### config.mk
export PLATFORM = asap7
export DESIGN_NAME = uart_tx
export DESIGN_NICKNAME = d
export VERILOG_FILES = /design/src/rtl/uart_pkg.sv /design/src/rtl/uart_baud_gen.sv /design/src/rtl/uart_tx.sv
export SDC_FILE = /design/constraint.sdc
export NUM_CORES = 1
export LEC_CHECK = 0
export ABC_AREA = 1
export CELL_PAD_IN_SITES_DETAIL_PLACEMENT = 0
export CELL_PAD_IN_SITES_GLOBAL_PLACEMENT = 2
export CORE_AREA = 1.5 1.5 7.2 12.9
export CORNER = TC
export CTS_CLUSTER_DIAMETER = 25
export DETAILED_ROUTE_END_ITERATION = 8
export DIE_AREA = 0 0 8.7 14.4
export DONT_BUFFER_PORTS = 1
export GPL_TIMING_DRIVEN = 0
export HOLD_SLACK_MARGIN = 10.0
export PLACE_DENSITY = 0.87
export SETUP_SLACK_MARGIN = 30.0
export SYNTH_ARGS = -nofsm -noshare
export SYNTH_HDL_FRONTEND = slang
export SYNTH_SLANG_ARGS = --single-unit
### constraint.sdc
# times in ps, capacitances in fF
create_clock -name clk -period 280 [get_ports clk]
set_input_delay 42 -clock clk [delete_from_list [all_inputs] [get_ports clk]]
set_output_delay 42 -clock clk [all_outputs]
set_load 2 [all_outputs]
### src/rtl/uart_pkg.sv
// Shared UART definitions: FSM state encoding, frame constants and parity helper.
// Imported by both the transmitter and the receiver.
package uart_pkg;

    localparam int unsigned DATA_BITS = 8;
    localparam int unsigned IDX_W     = $clog2(DATA_BITS);
    localparam logic        START_BIT = 1'b0;
    localparam logic        STOP_BIT  = 1'b1;

    typedef enum logic [2:0] {
        ST_IDLE,
        ST_START,
        ST_DATA,
        ST_PARITY,
        ST_STOP
    } uart_state_e;

    // Even parity: the parity bit makes the total count of ones even.
    function automatic logic even_parity(input logic [DATA_BITS-1:0] d);
        return ^d;
    endfunction

endpackage

### src/rtl/uart_baud_gen.sv
// Bit-period counter: counts 0..CLKS_PER_BIT-1 while enabled and flags the wrap cycle.
// Held at zero while disabled so every frame starts on a fresh bit boundary.
module uart_baud_gen #(
    parameter int unsigned CLKS_PER_BIT = 16
) (
    input  logic clk,
    input  logic rst,
    input  logic enable,
    output logic bit_tick
);

    localparam int unsigned     CNT_W = (CLKS_PER_BIT > 1) ? $clog2(CLKS_PER_BIT) : 1;
    localparam logic [CNT_W-1:0] LAST = CNT_W'(CLKS_PER_BIT - 1);

    logic [CNT_W-1:0] r_cnt;

    assign bit_tick = enable && (r_cnt == LAST);

    always_ff @(posedge clk or negedge rst) begin
        if (!rst) begin
            r_cnt <= '0;
        end else if (!enable || bit_tick) begin
            r_cnt <= '0;
        end else begin
            r_cnt <= r_cnt + CNT_W'(1);
        end
    end

endmodule

### src/rtl/uart_tx.sv
// UART transmitter with a one-entry holding register and optional even parity.
// Frame: start, 8 data bits LSB first, [parity], stop; each bit CLKS_PER_BIT cycles.
module uart_tx
    import uart_pkg::*;
#(
    parameter int unsigned CLKS_PER_BIT = 16,
    parameter bit          PARITY_EN    = 1'b0
) (
    input  logic                 clk,
    input  logic                 rst,
    input  logic [DATA_BITS-1:0] tx_data,
    input  logic                 tx_valid,
    output logic                 tx_ready,
    output logic                 tx,
    output logic                 busy
);

    uart_state_e          r_state;
    logic [DATA_BITS-1:0] r_hold;
    logic                 r_hold_full;
    logic [DATA_BITS-1:0] r_shift;
    logic                 r_parity;
    logic [IDX_W-1:0]     r_idx;
    logic                 r_tx;
    logic                 r_ready;
    logic                 r_busy;

    logic w_tick;
    logic w_baud_en;
    logic w_accept;
    logic w_load;
    logic w_hold_full_nxt;
    logic w_idle_nxt;

    uart_baud_gen #(
        .CLKS_PER_BIT(CLKS_PER_BIT)
    ) u_baud (
        .clk     (clk),
        .rst     (rst),
        .enable  (w_baud_en),
        .bit_tick(w_tick)
    );

    // Handshake and holding-register bookkeeping; accept and load never coincide.
    assign w_baud_en       = (r_state != ST_IDLE);
    assign w_accept        = tx_valid && r_ready;
    assign w_load          = r_hold_full &&
                             ((r_state == ST_IDLE) || ((r_state == ST_STOP) && w_tick));
    assign w_hold_full_nxt = w_accept || (r_hold_full && !w_load);
    assign w_idle_nxt      = !r_hold_full &&
                             ((r_state == ST_IDLE) || ((r_state == ST_STOP) && w_tick));

    always_ff @(posedge clk or negedge rst) begin
        if (!rst) begin
            r_state     <= ST_IDLE;
            r_hold      <= '0;
            r_hold_full <= 1'b0;
            r_shift     <= '0;
            r_parity    <= 1'b0;
            r_idx       <= '0;
            r_tx        <= STOP_BIT;
            r_ready     <= 1'b1;
            r_busy      <= 1'b0;
        end else begin
            if (w_accept) begin
                r_hold <= tx_data;
            end
            r_hold_full <= w_hold_full_nxt;
            r_ready     <= !w_hold_full_nxt;
            r_busy      <= !w_idle_nxt || w_hold_full_nxt;

            case (r_state)
                ST_IDLE: begin
                    if (r_hold_full) begin
                        r_state  <= ST_START;
                        r_tx     <= START_BIT;
                        r_shift  <= r_hold;
                        r_parity <= even_parity(r_hold);
                    end
                end
                ST_START: begin
                    if (w_tick) begin
                        r_state <= ST_DATA;
                        r_tx    <= r_shift[0];
                        r_idx   <= '0;
                    end
                end
                ST_DATA: begin
                    if (w_tick) begin
                        if (r_idx == IDX_W'(DATA_BITS - 1)) begin
                            r_idx <= '0;
                            if (PARITY_EN) begin
                                r_state <= ST_PARITY;
                                r_tx    <= r_parity;
                            end else begin
                                r_state <= ST_STOP;
                                r_tx    <= STOP_BIT;
                            end
                        end else begin
                            r_idx   <= r_idx + IDX_W'(1);
                            r_shift <= {1'b0, r_shift[DATA_BITS-1:1]};
                            r_tx    <= r_shift[1];
                        end
                    end
                end
                ST_PARITY: begin
                    if (w_tick) begin
                        r_state <= ST_STOP;
                        r_tx    <= STOP_BIT;
                    end
                end
                ST_STOP: begin
                    // A held byte chains straight into the next start bit.
                    if (w_tick) begin
                        if (r_hold_full) begin
                            r_state  <= ST_START;
                            r_tx     <= START_BIT;
                            r_shift  <= r_hold;
                            r_parity <= even_parity(r_hold);
                        end else begin
                            r_state <= ST_IDLE;
                            r_tx    <= STOP_BIT;
                        end
                    end
                end
                default: begin
                    r_state <= ST_IDLE;
                    r_tx    <= STOP_BIT;
                end
            endcase
        end
    end

    assign tx       = r_tx;
    assign tx_ready = r_ready;
    assign busy     = r_busy;

endmodule

# ---- Yosys cells after proc, flatten, opt, wreduce, memory -nomap -nowiden
# Cells that the tools add are included.
dict set report totals {
  reg_bits 30
  latchBits 0
  mem_bits_rw 0
  rom_bits 0
  inputBits 11
  out_inout_bits 3
  elab_cells 73
  memories 0
}
dict set report op_classes {
  n_addsub 2
  mul 0
  div 0
  order_cmp 0
  n_eq_ne 13
  n_shift 0
  n_mux 26
  n_bitwise 0
  reduce_logical 23
}
# operator n
set op_table {}
lappend op_table {{2-to-1 mux 8 bit} 4}
lappend op_table {{2-to-1 mux 3 bit} 9}
lappend op_table {{case mux 8 bit (3 select lines)} 1}
lappend op_table {{case mux 3 bit (5 select lines)} 1}
lappend op_table {{2-to-1 mux 1 bit} 8}
lappend op_table {{!= test 2 x 1 -> 1 bit, second input constant} 4}
lappend op_table {{equality test 3 x 2 -> 1 bit, second input constant} 2}
lappend op_table {{equality test 3 bit, second input constant} 2}
lappend op_table {{logical AND 1 bit} 6}
lappend op_table {{!= test 2 bit, second input constant} 3}
lappend op_table {{case mux 3 bit (2 select lines)} 1}
lappend op_table {{AND reduction 6 bit} 1}
lappend op_table {{nonzero test 3 bit} 2}
lappend op_table {{logical NOT 1 bit} 5}
lappend op_table {{case mux 1 bit (5 select lines)} 1}
lappend op_table {{AND reduction 5 bit} 1}
lappend op_table {{adder 4 x 1 -> 4 bit, second input constant} 1}
lappend op_table {{equality test 4 bit, second input constant} 1}
lappend op_table {{logical OR 1 bit} 4}
lappend op_table {{2-to-1 mux 4 bit} 1}
lappend op_table {{AND reduction 4 bit} 1}
lappend op_table {{adder 3 x 1 -> 3 bit, second input constant} 1}
lappend op_table {{equality test 3 x 1 -> 1 bit, second input constant} 1}
lappend op_table {{logical NOT 3 bit} 1}
lappend op_table {{2 further kinds} 2}

# ---- Logic depth before layout (Yosys ltp)
# Gate-level depths: netlist of run 1.
dict set report depth {
  ltp_word 9
  depth_mapped 9
  mapped_depth_nobuf 8
}

# ---- Cells and area by module
# Synthesis of run 1 repeated with hierarchy kept, for this count alone.
dict set report hier_totals {
  cells_unflattened 200
  area_unflattened_um2 28.985
}
# module n_inst cells_per_inst area_each_um2 seq_area_each_um2
set by_module_without_submodules {}
lappend by_module_without_submodules {uart_tx 1 177 25.617 9.856}
lappend by_module_without_submodules {uart_baud_gen 1 23 3.368 1.516}

# ---- Least setup slack after synthesis of run 1
# OpenSTA, ideal clock, no wires.
dict set report synth_path {
  path_kind {register to register}
  from {register r_state[1]}
  to {register r_shift[0]}
  setup_time_ps 23.6
  t_arrival_ps 232.9
  t_required_ps 256.4
  slack_ps 23.5
  path_stages_with_launch 10
  n_path_buf 1
  period_less_slack_ps 256.5
  cell_sequence {DFFASRHQNx1 -> BUFx6f -> INVx6 -> NAND3x2 -> INVx4 -> NAND2x2 -> NAND2x2 -> INVx8 -> OAI21x1 -> NAND2x2}
}
dict set report synth_via {
  elab_chain_len 4
  word_cells_on_any_way 11
  cone_classes {5 x eq/ne; 1 x mux; 5 x reduce/logical}
}
# element line
set synth_rtl {}
lappend synth_rtl {{start, declared} uart_tx.sv:18} ;# uart_state_e r_state;
lappend synth_rtl {{start signal, assigned} uart_tx.sv:55} ;# r_state <= ST_IDLE;
lappend synth_rtl {{start signal, assigned} uart_tx.sv:75} ;# r_state <= ST_START;
lappend synth_rtl {{start signal, assigned} uart_tx.sv:83} ;# r_state <= ST_DATA;
lappend synth_rtl {{nonzero test 3 bit} uart_tx.sv:45} ;# assign w_baud_en = (r_state != ST_IDLE);
lappend synth_rtl {{logical AND 1 bit} uart_baud_gen.sv:17} ;# assign bit_tick = enable && (r_cnt == LAST);
lappend synth_rtl {{!= test 2 x 1 -> 1 bit (no line)} -}
lappend synth_rtl {{AND reduction 4 bit (no line)} -}
lappend synth_rtl {{end signal, assigned} uart_tx.sv:77} ;# r_shift <= r_hold;
lappend synth_rtl {{end signal, assigned} uart_tx.sv:101} ;# r_shift <= {1'b0, r_shift[DATA_BITS-1:1]};
lappend synth_rtl {{end signal, assigned} uart_tx.sv:118} ;# r_shift <= r_hold;
lappend synth_rtl {{end, declared} uart_tx.sv:21} ;# logic [DATA_BITS-1:0] r_shift;
# Several ways; a longest one is shown, not always the timed one.
# A chain may end at the register's enable or synchronous reset.

# ---- Final worst setup path of run 1
dict set report layout_path {
  from {register r_state[2]}
  to {register r_shift[6]}
}
# The elaborated chain is that of the path after synthesis.

==> out/summary.txt, run 1 <==
Layout Nets -> 254
Via-to-Cell Ratio -> 5.08
Share of layout cells above drive strength 1 -> 0.259
Io pins -> 14
Core Area -> 62.8 um2
DIE AREA -> 125 um2
Run status -> complete, no violations
Yosys cell types -> 24
WP data arrival -> 282 ps
Critical path buffer and inverter count -> 3
Die Ht -> 14.4 um
Post-synthesis compound-gate area fraction -> 0.184
Final Wtd Congestion -> 0.504
Total grt overflow -> 0
CTS tree -> built
Crit path kind -> reg -> reg
Port Buffers -> 0
RSZ-0062 raised after global routing -> true
Critical path origin -> r_state[2]$_DFFE_PN0P_
DRT antenna net count -> 0
Worst-path cell chain -> BUFx6f -> NAND3x2 -> INVx4 -> NAND2x2 -> NAND2x2 -> INVx8 -> OAI21x1 -> NAND2x2
Root Buffer -> BUFx4
Final hold violation count -> 0
Hpwl dp -> 337 um
Largest net degree at the start of global routing -> 31
Synthesized instance count -> 181
Hold/Removal Path Class -> in -> reg
Leakage power -> 21.1 nW
Drc violations -> 0
GR Util All Layers -> 0.0481
Horiz. Die Dim -> 8.70 um
Clk buf depth -> 2
Worst reg2reg path depth -> 8
Synthesized area -> 26.1 um2
P per Cell Area -> 22600 nW/um2
Hold path endpoint -> r_hold[0]$_DFFE_PN0P_
Tmin final -> 246 ps
Critical path capture point type -> flop
Std cell rows -> 41
H-tree lvl count -> 2
Critical path data required time -> 315 ps
Max-cap violations -> 0
R2R Setup Slk -> 34 ps
Clock sinks -> 30
Max Fanout on Critical Path -> 8
#FFs+latches synth -> 30
Vias in the first global route -> 1724
Initial Utilization -> 0.416
Post-synthesis simple-gate area fraction -> 0.288
Headroom to the max-slew limit -> 0.570
Setup Skew -> 3.18 ps
Syn avg cell area -> 0.144 um2
Cell mode on critical path -> NAND2x2
Clock latency reported for the late side of the worst-skew pair -> 54 ps
HP Start -> tx_data[0]
Post-Layout Cell Count -> 325
Worst slew pin tran -> 138 ps
Routed len/inst -> 1.42 um
Placed Cells -> 292
Delay-heaviest family, CP -> simple AND/OR/NAND/NOR gates
Worst path slowest cell -> DFFASRHQNx1
Main combinational cell family by area after synthesis -> simple AND/OR/NAND/NOR gates
Hold depth -> 3
Post-synthesis adder-cell area fraction -> 0
Final Power -> 0.741 mW
Max Transition Viols Final -> 0
Clk slew on worst S/H paths -> 19 ps
Total CTS buffers -> 5
R2r startpoint -> r_state[2]$_DFFE_PN0P_
Crit share post-route -> 0.879
XOR/XNOR Fraction of Synth Area -> 0
CP peak stage delay -> 61 ps
CP Launch Type -> flop
P&R area growth vs syn -> 25.5%
Fmax -> 4060 MHz
First-pass DRT Iterations -> 4
First-pass GRT wire length -> 775 um
Vias -> 1652
Peak supply drop -> 0.0107 V
Sequential share of the synthesized area -> 0.436
Yosys warning count -> 1
Final setup viols -> 0
R2r endpoint -> r_shift[6]$_DFFE_PN0P_
Iter 0 DRT Violations -> 26
Ant diodes -> 0
Post-Route WL -> 462 um
## power by group
| group | total [mW] | switching, mW | internal (mW) |
|---|---|---|---|
| Combinational | 0.445 | 0.284 | 0.160 |
| Clock | 0.0800 | 0.0408 | 0.0392 |
| Sequential | 0.217 | 0.0306 | 0.186 |
## cell usage after synthesis
cell type    number  share of area
INVx4             1         0.0034
AOI21x1           6          0.027
AND2x2            2         0.0067
NAND2x2          10          0.056
OR2x2             1         0.0034
NAND2x1          18          0.060
AO21x1           13          0.044
DFFASRHQNx1      30           0.44
NOR2x1            8          0.027
NAND3x2           1          0.011
INVx1            30          0.050
BUFx5             1         0.0045
NOR3x1            1         0.0061
INVx6             1         0.0045
BUFx6f            3          0.017
INVx2             1         0.0022
INVx8             1         0.0056
NAND3x1          12          0.074
OAI21x1          22          0.098
OR3x1             3          0.010
OA21x2            4          0.016
BUFx2             1         0.0028
TIEHIx1           1         0.0017
AND3x1           10          0.034
## layer usage
metal	vias up	share of wire	wire [um]	track usage
M1	666	-	-	-
M2	935	0.30	139	0.0741
M3	39	0.62	285	0.119
M4	12	0.041	19	0.0145
M5	0	0.037	17	0.0206
M6	0	0	0	0
M7	-	0	0	0
## worst max path at each step
stage	endpoint	slack (ps)	cells after the start
after global placement	r_shift[6]$_DFFE_PN0P_	-0.5	9
after detailed placement	r_shift[6]$_DFFE_PN0P_	-0.1	9
after floorplan	r_shift[0]$_DFFE_PN0P_	25	9
final	r_shift[6]$_DFFE_PN0P_	34	8
after CTS	r_shift[6]$_DFFE_PN0P_	30	7
after global routing	r_shift[5]$_DFFE_PN0P_	28	8
## tightest hold or removal path, cell delays in order
cell and delay [ps]:
AND3x1 12, BUFx2 17, AO21x1 17
## cell usage in the layout (no fill, tap or decap), types with 4 or more instances in the layout
cell	instances
NOR2x1	8
DFFASRHQNx1	30
OAI21x1	22
INVx1	28
AO21x1	13
AOI21x1	6
BUFx4	5
TIEHIx1	30
AND3x1	10
NAND3x1	11
BUFx2	17
NAND2x1	18
NAND2x2	11
OA21x2	4
BUFx3	11
## logic make-up (layout without fill, tap and decap cells)
group	after synthesis	in the layout
DFF	30	30
other	1	30
buffers and inverters	39	71
and+or+nand+nor	66	67
AOI/OAI and AO/OA	45	45
## state kept, by name, summed over array words and instances (netlist names)
name          count
busy              1
r_hold            8
r_hold_full       1
r_idx             3
r_shift           8
r_state           3
tx                1
tx_ready          1
u_baud.r_cnt      4
## repair_timing
item / 4_1_cts / 5_1_grt
hold endpoints to repair: 39 / 0
endpoints found under the setup margin: 8 / 9
hold buffers: 15 / 0
pin swaps: 6 / 7
setup buffers: 7 / 3
gates cloned: 1 / 0
gates resized for setup: 7 / 1
## per-stage QoR
stage	TNS (ps)	hold WS, ps	instance area (um2)	setup slack (ps)	utilization
2_1_floorplan	0	15.3	27.4	24.8	-
3_3_place_gp	-0.506	19.8	29.7	-0.500	0.474
3_5_place_dp	-0.147	20.5	29.7	-0.147	0.474
4_1_cts	0	18.1	32.5	30.1	0.517
5_1_grt	0	16.2	32.7	27.5	0.521
6_report	0	20.1	32.7	33.9	0.521
## layout make-up
class,count,area (um2)
inverters,34,1.79
tie cells,30,1.31
multi-input cells,112,12.6
repair buffers,25,1.97
plain buffers,5,0.642
fillers,354,30.0
well taps,82,2.39
flip-flops and latches,30,11.4
clock buffers,7,0.656
(Power assumes the default switching activity.)
==> inputs of run 2 (changes only) <==
--- a/config.mk
+++ b/config.mk
@@ -16,8 +16,9 @@
 export DONT_BUFFER_PORTS = 1
 export GPL_TIMING_DRIVEN = 0
 export HOLD_SLACK_MARGIN = 10.0
-export PLACE_DENSITY = 0.87
+export PLACE_DENSITY = 0.88
 export SETUP_SLACK_MARGIN = 30.0
 export SYNTH_ARGS = -nofsm -noshare
 export SYNTH_HDL_FRONTEND = slang
 export SYNTH_SLANG_ARGS = --single-unit
+export TNS_END_PERCENT = 100
==> out/summary.txt, run 2 (synthesis results as in run 1) <==
Largest net degree at the start of global routing -> 31
Delay-heaviest family, CP -> buffers and inverters
Vias in the first global route -> 1678
Ant diodes -> 0
Drc violations -> 0
Vias -> 1629
Horiz. Die Dim -> 8.70 um
Hold slack -> 20.3 ps
Std cell rows -> 41
Final Power -> 0.766 mW
Run status -> complete, no violations
Root Buffer -> BUFx4
Port Buffers -> 0
Io pins -> 14
Crit share post-route -> 0.878
Routed len/inst -> 1.47 um
Fmax -> 4070 MHz
First-pass DRT Iterations -> 3
Total grt overflow -> 0
Final setup viols -> 0
Setup Skew -> 2.55 ps
H-tree lvl count -> 2
Max Transition Viols Final -> 0
Iter 0 DRT Violations -> 23
GR Util All Layers -> 0.0501
Leakage power -> 21.2 nW
Max-cap violations -> 0
Crit path kind -> reg -> reg
RSZ-0062 raised after global routing -> true
CP peak stage delay -> 62 ps
P per Cell Area -> 23300 nW/um2
WP data arrival -> 282 ps
Clock sinks -> 30
Final TNS setup -> 0 ps
Critical path buffer and inverter count -> 4
Final Wtd Congestion -> 0.507
P&R area growth vs syn -> 25.8%
Headroom to the max-slew limit -> 0.549
Worst slew pin tran -> 144 ps
Worst-path cell chain -> BUFx6f -> INVx2 -> AO21x1 -> AOI21x1 -> BUFx5 -> INVx4 -> OAI21x1 -> NAND2x2
Worst path slowest cell -> DFFASRHQNx1
DRT antenna net count -> 0
First-pass GRT wire length -> 799 um
Initial Utilization -> 0.416
Clock latency reported for the late side of the worst-skew pair -> 54 ps
CTS tree -> built
Critical path capture point type -> flop
Die Ht -> 14.4 um
Tmin final -> 246 ps
CP Launch Type -> flop
Max Fanout on Critical Path -> 9
Core Area -> 62.8 um2
Commonest cells after routing, fill and taps aside -> DFFASRHQNx1, TIEHIx1, INVx1
Via-to-Cell Ratio -> 5.04
Layout Nets -> 251
Final hold violation count -> 0
Share of layout cells above drive strength 1 -> 0.253
Largest regs -> r_hold x8, r_shift x8, u_baud.r_cnt x4
Total CTS buffers -> 5
DIE AREA -> 125 um2
Critical path data required time -> 316 ps
Clk buf depth -> 2
Peak supply drop -> 0.0107 V
Hpwl dp -> 344 um
Post-Route WL -> 474 um
Hold/Removal Path Class -> in -> async
Clk slew on worst S/H paths -> 19 ps
-- run 2: changes by cell type in the layout (fill, tap and decap cells not counted) --
cell,before,now
BUFx10,0,1
BUFx8,0,1
INVx4,1,2
BUFx2,17,13
INVx5,1,0
-- run 2: through the flow --
| step | worst slack (ps) | utilization | instance area (um2) | std cells |
|---|---|---|---|---|
| 4_1_cts | 30.2 | 0.517 | 32.5 | 319 |
| 5_1_grt | 23.1 | 0.523 | 32.8 | 323 |
| 3_3_place_gp | 0.920 | 0.474 | 29.7 | 292 |
| 2_1_floorplan | 24.8 | - | 27.4 | 210 |
| 3_5_place_dp | -1.12 | 0.474 | 29.7 | 292 |
| 6_report | 34.0 | 0.523 | 32.8 | 323 |
-- run 2: report_power, final --
part	switching, mW	internal, mW
clock	0.0431	0.0624
sequential	0.0309	0.186
combinational	0.285	0.159
total	0.359	0.407
-- run 2: per-layer routing --
metal  vias to the layer above  routed length, um  share of wire  track usage
M1                         661                  -              -            -
M2                         914                142           0.30       0.0802
M3                          40                294           0.62        0.122
M4                          14                 17          0.036       0.0141
M5                           0                 19          0.040       0.0225
M6                           0                  0              0            0
M7                           -                  0              0            0
-- run 2: what timing repair did --
action,in CTS,in global routing
pin swaps,6,3
setup endpoints to repair,8,9
hold buffers,11,1
resized for setup,7,0
endpoints found under the hold margin,39,10
gates cloned,1,0
setup buffers,7,3
-- run 2: worst register-to-register path: cells and delay by family, from the launching register on --
family                 cells  stage delay, ps
AO/OA/AOI/OAI              3              50
buffers and inverters      4             104
flip-flops                 1              62
AND/OR/NAND/NOR            1              12
-- run 2: worst paths after layout --
kind,startpoint,to,slack (ps),cells past startpoint
max reg2reg,r_state[2]$_DFFE_PN0P_,r_shift[6]$_DFFE_PN0P_,34,8
min,rst,r_state[2]$_DFFE_PN0P_,20,2
max in group asynchronous,rst,tx$_DFFE_PN1P_,186,2
max,r_state[2]$_DFFE_PN0P_,r_shift[6]$_DFFE_PN0P_,34,8
min reg2reg,u_baud.r_cnt[3]$_DFF_PN0_,u_baud.r_cnt[3]$_DFF_PN0_,61,1
min in group clk,tx_data[4],r_hold[4]$_DFFE_PN0P_,20,3
-- run 2: area by class of cell --
| type | instances | area, um2 |
|---|---|---|
| tie cells | 30 | 1.31 |
| fillers | 357 | 30.0 |
| repair buffers | 22 | 1.75 |
| well taps | 82 | 2.39 |
| clock buffers | 8 | 0.962 |
| inverters | 34 | 1.78 |
| flip-flops and latches | 30 | 11.4 |
| multi-input cells | 112 | 12.6 |
| plain buffers | 5 | 0.642 |
==> inputs of run 3 (changes only) <==
--- a/config.mk
+++ b/config.mk
@@ -8,15 +8,15 @@
 export ABC_AREA = 1
 export CELL_PAD_IN_SITES_DETAIL_PLACEMENT = 0
 export CELL_PAD_IN_SITES_GLOBAL_PLACEMENT = 2
-export CORE_AREA = 1.5 1.5 7.2 12.9
+export CORE_AREA = 1.5 1.5 7.4 13.3
 export CORNER = TC
 export CTS_CLUSTER_DIAMETER = 25
 export DETAILED_ROUTE_END_ITERATION = 8
-export DIE_AREA = 0 0 8.7 14.4
+export DIE_AREA = 0 0 8.9 14.8
 export DONT_BUFFER_PORTS = 1
 export GPL_TIMING_DRIVEN = 0
 export HOLD_SLACK_MARGIN = 10.0
-export PLACE_DENSITY = 0.88
+export PLACE_DENSITY = 0.84
 export SETUP_SLACK_MARGIN = 30.0
 export SYNTH_ARGS = -nofsm -noshare
 export SYNTH_HDL_FRONTEND = slang
==> out/summary.txt, run 3 (synthesis results as in run 1) <==
Run status -> complete, no violations
Peak supply drop -> 0.0123 V
Clk slew on worst S/H paths -> 19 ps
Hold/Removal Path Class -> in -> reg
Final Wtd Congestion -> 0.506
P&R area growth vs syn -> 27.5%
Delay-heaviest family, CP -> buffers and inverters
H-tree lvl count -> 2
Via-to-Cell Ratio -> 4.85
Hpwl dp -> 347 um
M4 WL post-DR -> 19 um
Crit path kind -> reg -> reg
Critical path data required time -> 317 ps
Sw power -> 0.359 mW
Critical path capture point type -> flop
Clk buf depth -> 2
Headroom to the max-slew limit -> 0.578
Worst path slowest cell -> DFFASRHQNx1
Final core utilization -> 0.487
Clock latency reported for the late side of the worst-skew pair -> 54 ps
Max Transition Viols Final -> 0
Leakage power -> 21.7 nW
Total CTS buffers -> 5
Commonest cells after routing, fill and taps aside -> DFFASRHQNx1, TIEHIx1, INVx1
Crit share post-route -> 0.870
Layout Nets -> 254
Setup Skew -> 2.70 ps
Max Fanout on Critical Path -> 9
Largest regs -> r_hold x8, r_shift x8, u_baud.r_cnt x4
Setup ws final -> 36.3 ps
DRT antenna net count -> 0
Post-Layout Cell Count -> 330
CP peak stage delay -> 61 ps
Worst slew pin tran -> 135 ps
Net Sw Frac -> 0.462
Ant diodes -> 0
Max-cap violations -> 0
Initial Utilization -> 0.382
WP data arrival -> 280 ps
Pre-CTS setup slack -> 1.07 ps
Io pins -> 14
RSZ-0062 raised after global routing -> true
Die Ht -> 14.8 um
Total grt overflow -> 0
P per Cell Area -> 23400 nW/um2
Clock Power Share -> 0.142
GR Util All Layers -> 0.0479
First-pass GRT wire length -> 764 um
Iter 0 DRT Violations -> 19
Tmin final -> 244 ps
Comb pwr share -> 0.579
Fillers -> 373
Std cell rows -> 43
First-pass DRT Iterations -> 3
DIE AREA -> 132 um2
CTS tree -> built
Horiz. Die Dim -> 8.90 um
Hold slack -> 19.1 ps
Drc violations -> 0
Final setup viols -> 0
Final hold violation count -> 0
Worst-path cell chain -> BUFx6f -> INVx2 -> AO21x1 -> AOI21x1 -> BUFx5 -> INVx4 -> OAI21x1 -> NAND2x2
Sequential share of power -> 0.279
M3 WL -> 284 um
Internal power -> 0.418 mW
Clock sinks -> 30
Vias -> 1600
CP Launch Type -> flop
M2 Routed Length -> 143 um
Critical path buffer and inverter count -> 4
Vias in the first global route -> 1610
Post-Route WL -> 463 um
Port Buffers -> 0
Share of layout cells above drive strength 1 -> 0.262
Fmax -> 4100 MHz
Routed len/inst -> 1.40 um
Placed Cells -> 296
Core Area -> 68.3 um2
Largest net degree at the start of global routing -> 31
Root Buffer -> BUFx4
Final TNS setup -> 0 ps
run 3: cell count changes in the layout (fill, tap and decap cells not counted):
cell    delta
BUFx3      +3
BUFx8      +2
BUFx2      -1
BUFx10     -1
run 3: cell type report:
type                            count  area (um2)  share of cell area
Multi-Input combinational cell    112        12.6               0.379
Inverter                           34        1.78              0.0535
Timing Repair Buffer               25        2.01              0.0605
Sequential cell                    30        11.4               0.342
Buffer                              5       0.642              0.0193
Tap cell                           86        2.51              0.0754
Tie cell                           30        1.31              0.0395
Clock buffer                        8        1.04              0.0311
run 3: power groups by stage:
stage / clock network, mW / logic, mW / registers, mW
final: 0.110 / 0.450 / 0.217
after global placement: 0 / 0.407 / 0.220
after floorplan: 0 / 0.372 / 0.217
after CTS: 0.113 / 0.445 / 0.218
after global routing: 0.118 / 0.473 / 0.220
after detailed placement: 0 / 0.408 / 0.221
run 3: repair_timing:
item                                    CTS  global route
endpoints found under the hold margin    39             0
hold buffers                             12             0
setup buffers                             6             7
cloned                                    1             0
resized for setup                         7             0
pin swaps                                 3             4
endpoints found under the setup margin    8             8
run 3: stage by stage:
stage | area (um2) | power (mW)
final | 33.3 | 0.777
after global routing | 33.3 | 0.810
after global placement | 29.9 | 0.628
after CTS | 32.6 | 0.776
after detailed placement | 29.9 | 0.629
after floorplan | 27.4 | 0.589
run 3: final timing paths:
path                                           start                         to  slack (ps)  cells after the start
max in group asynchronous                        rst             tx$_DFFE_PN1P_         191                      2
min                                       tx_data[6]      r_hold[6]$_DFFE_PN0P_          19                      3
min in group asynchronous                        rst             busy$_DFF_PN0_          24                      2
min reg2reg                u_baud.r_cnt[3]$_DFF_PN0_  u_baud.r_cnt[3]$_DFF_PN0_          61                      1
max                           r_state[2]$_DFFE_PN0P_     r_shift[1]$_DFFE_PN0P_          36                      8
max reg2reg                   r_state[2]$_DFFE_PN0P_     r_shift[1]$_DFFE_PN0P_          36                      8
run 3: routing by layer:
layer,vias to the layer above,track usage,share of wire
M4,12,0.0154,0.041
M1,667,-,-
M7,-,0,0
M5,0,0.0237,0.035
M2,891,0.0782,0.31
M3,30,0.113,0.61
M6,0,0,0
run 3: tightest hold or removal path, stage by stage:
cell    delay (ps)
AND3x1          12
BUFx2           17
AO21x1          17
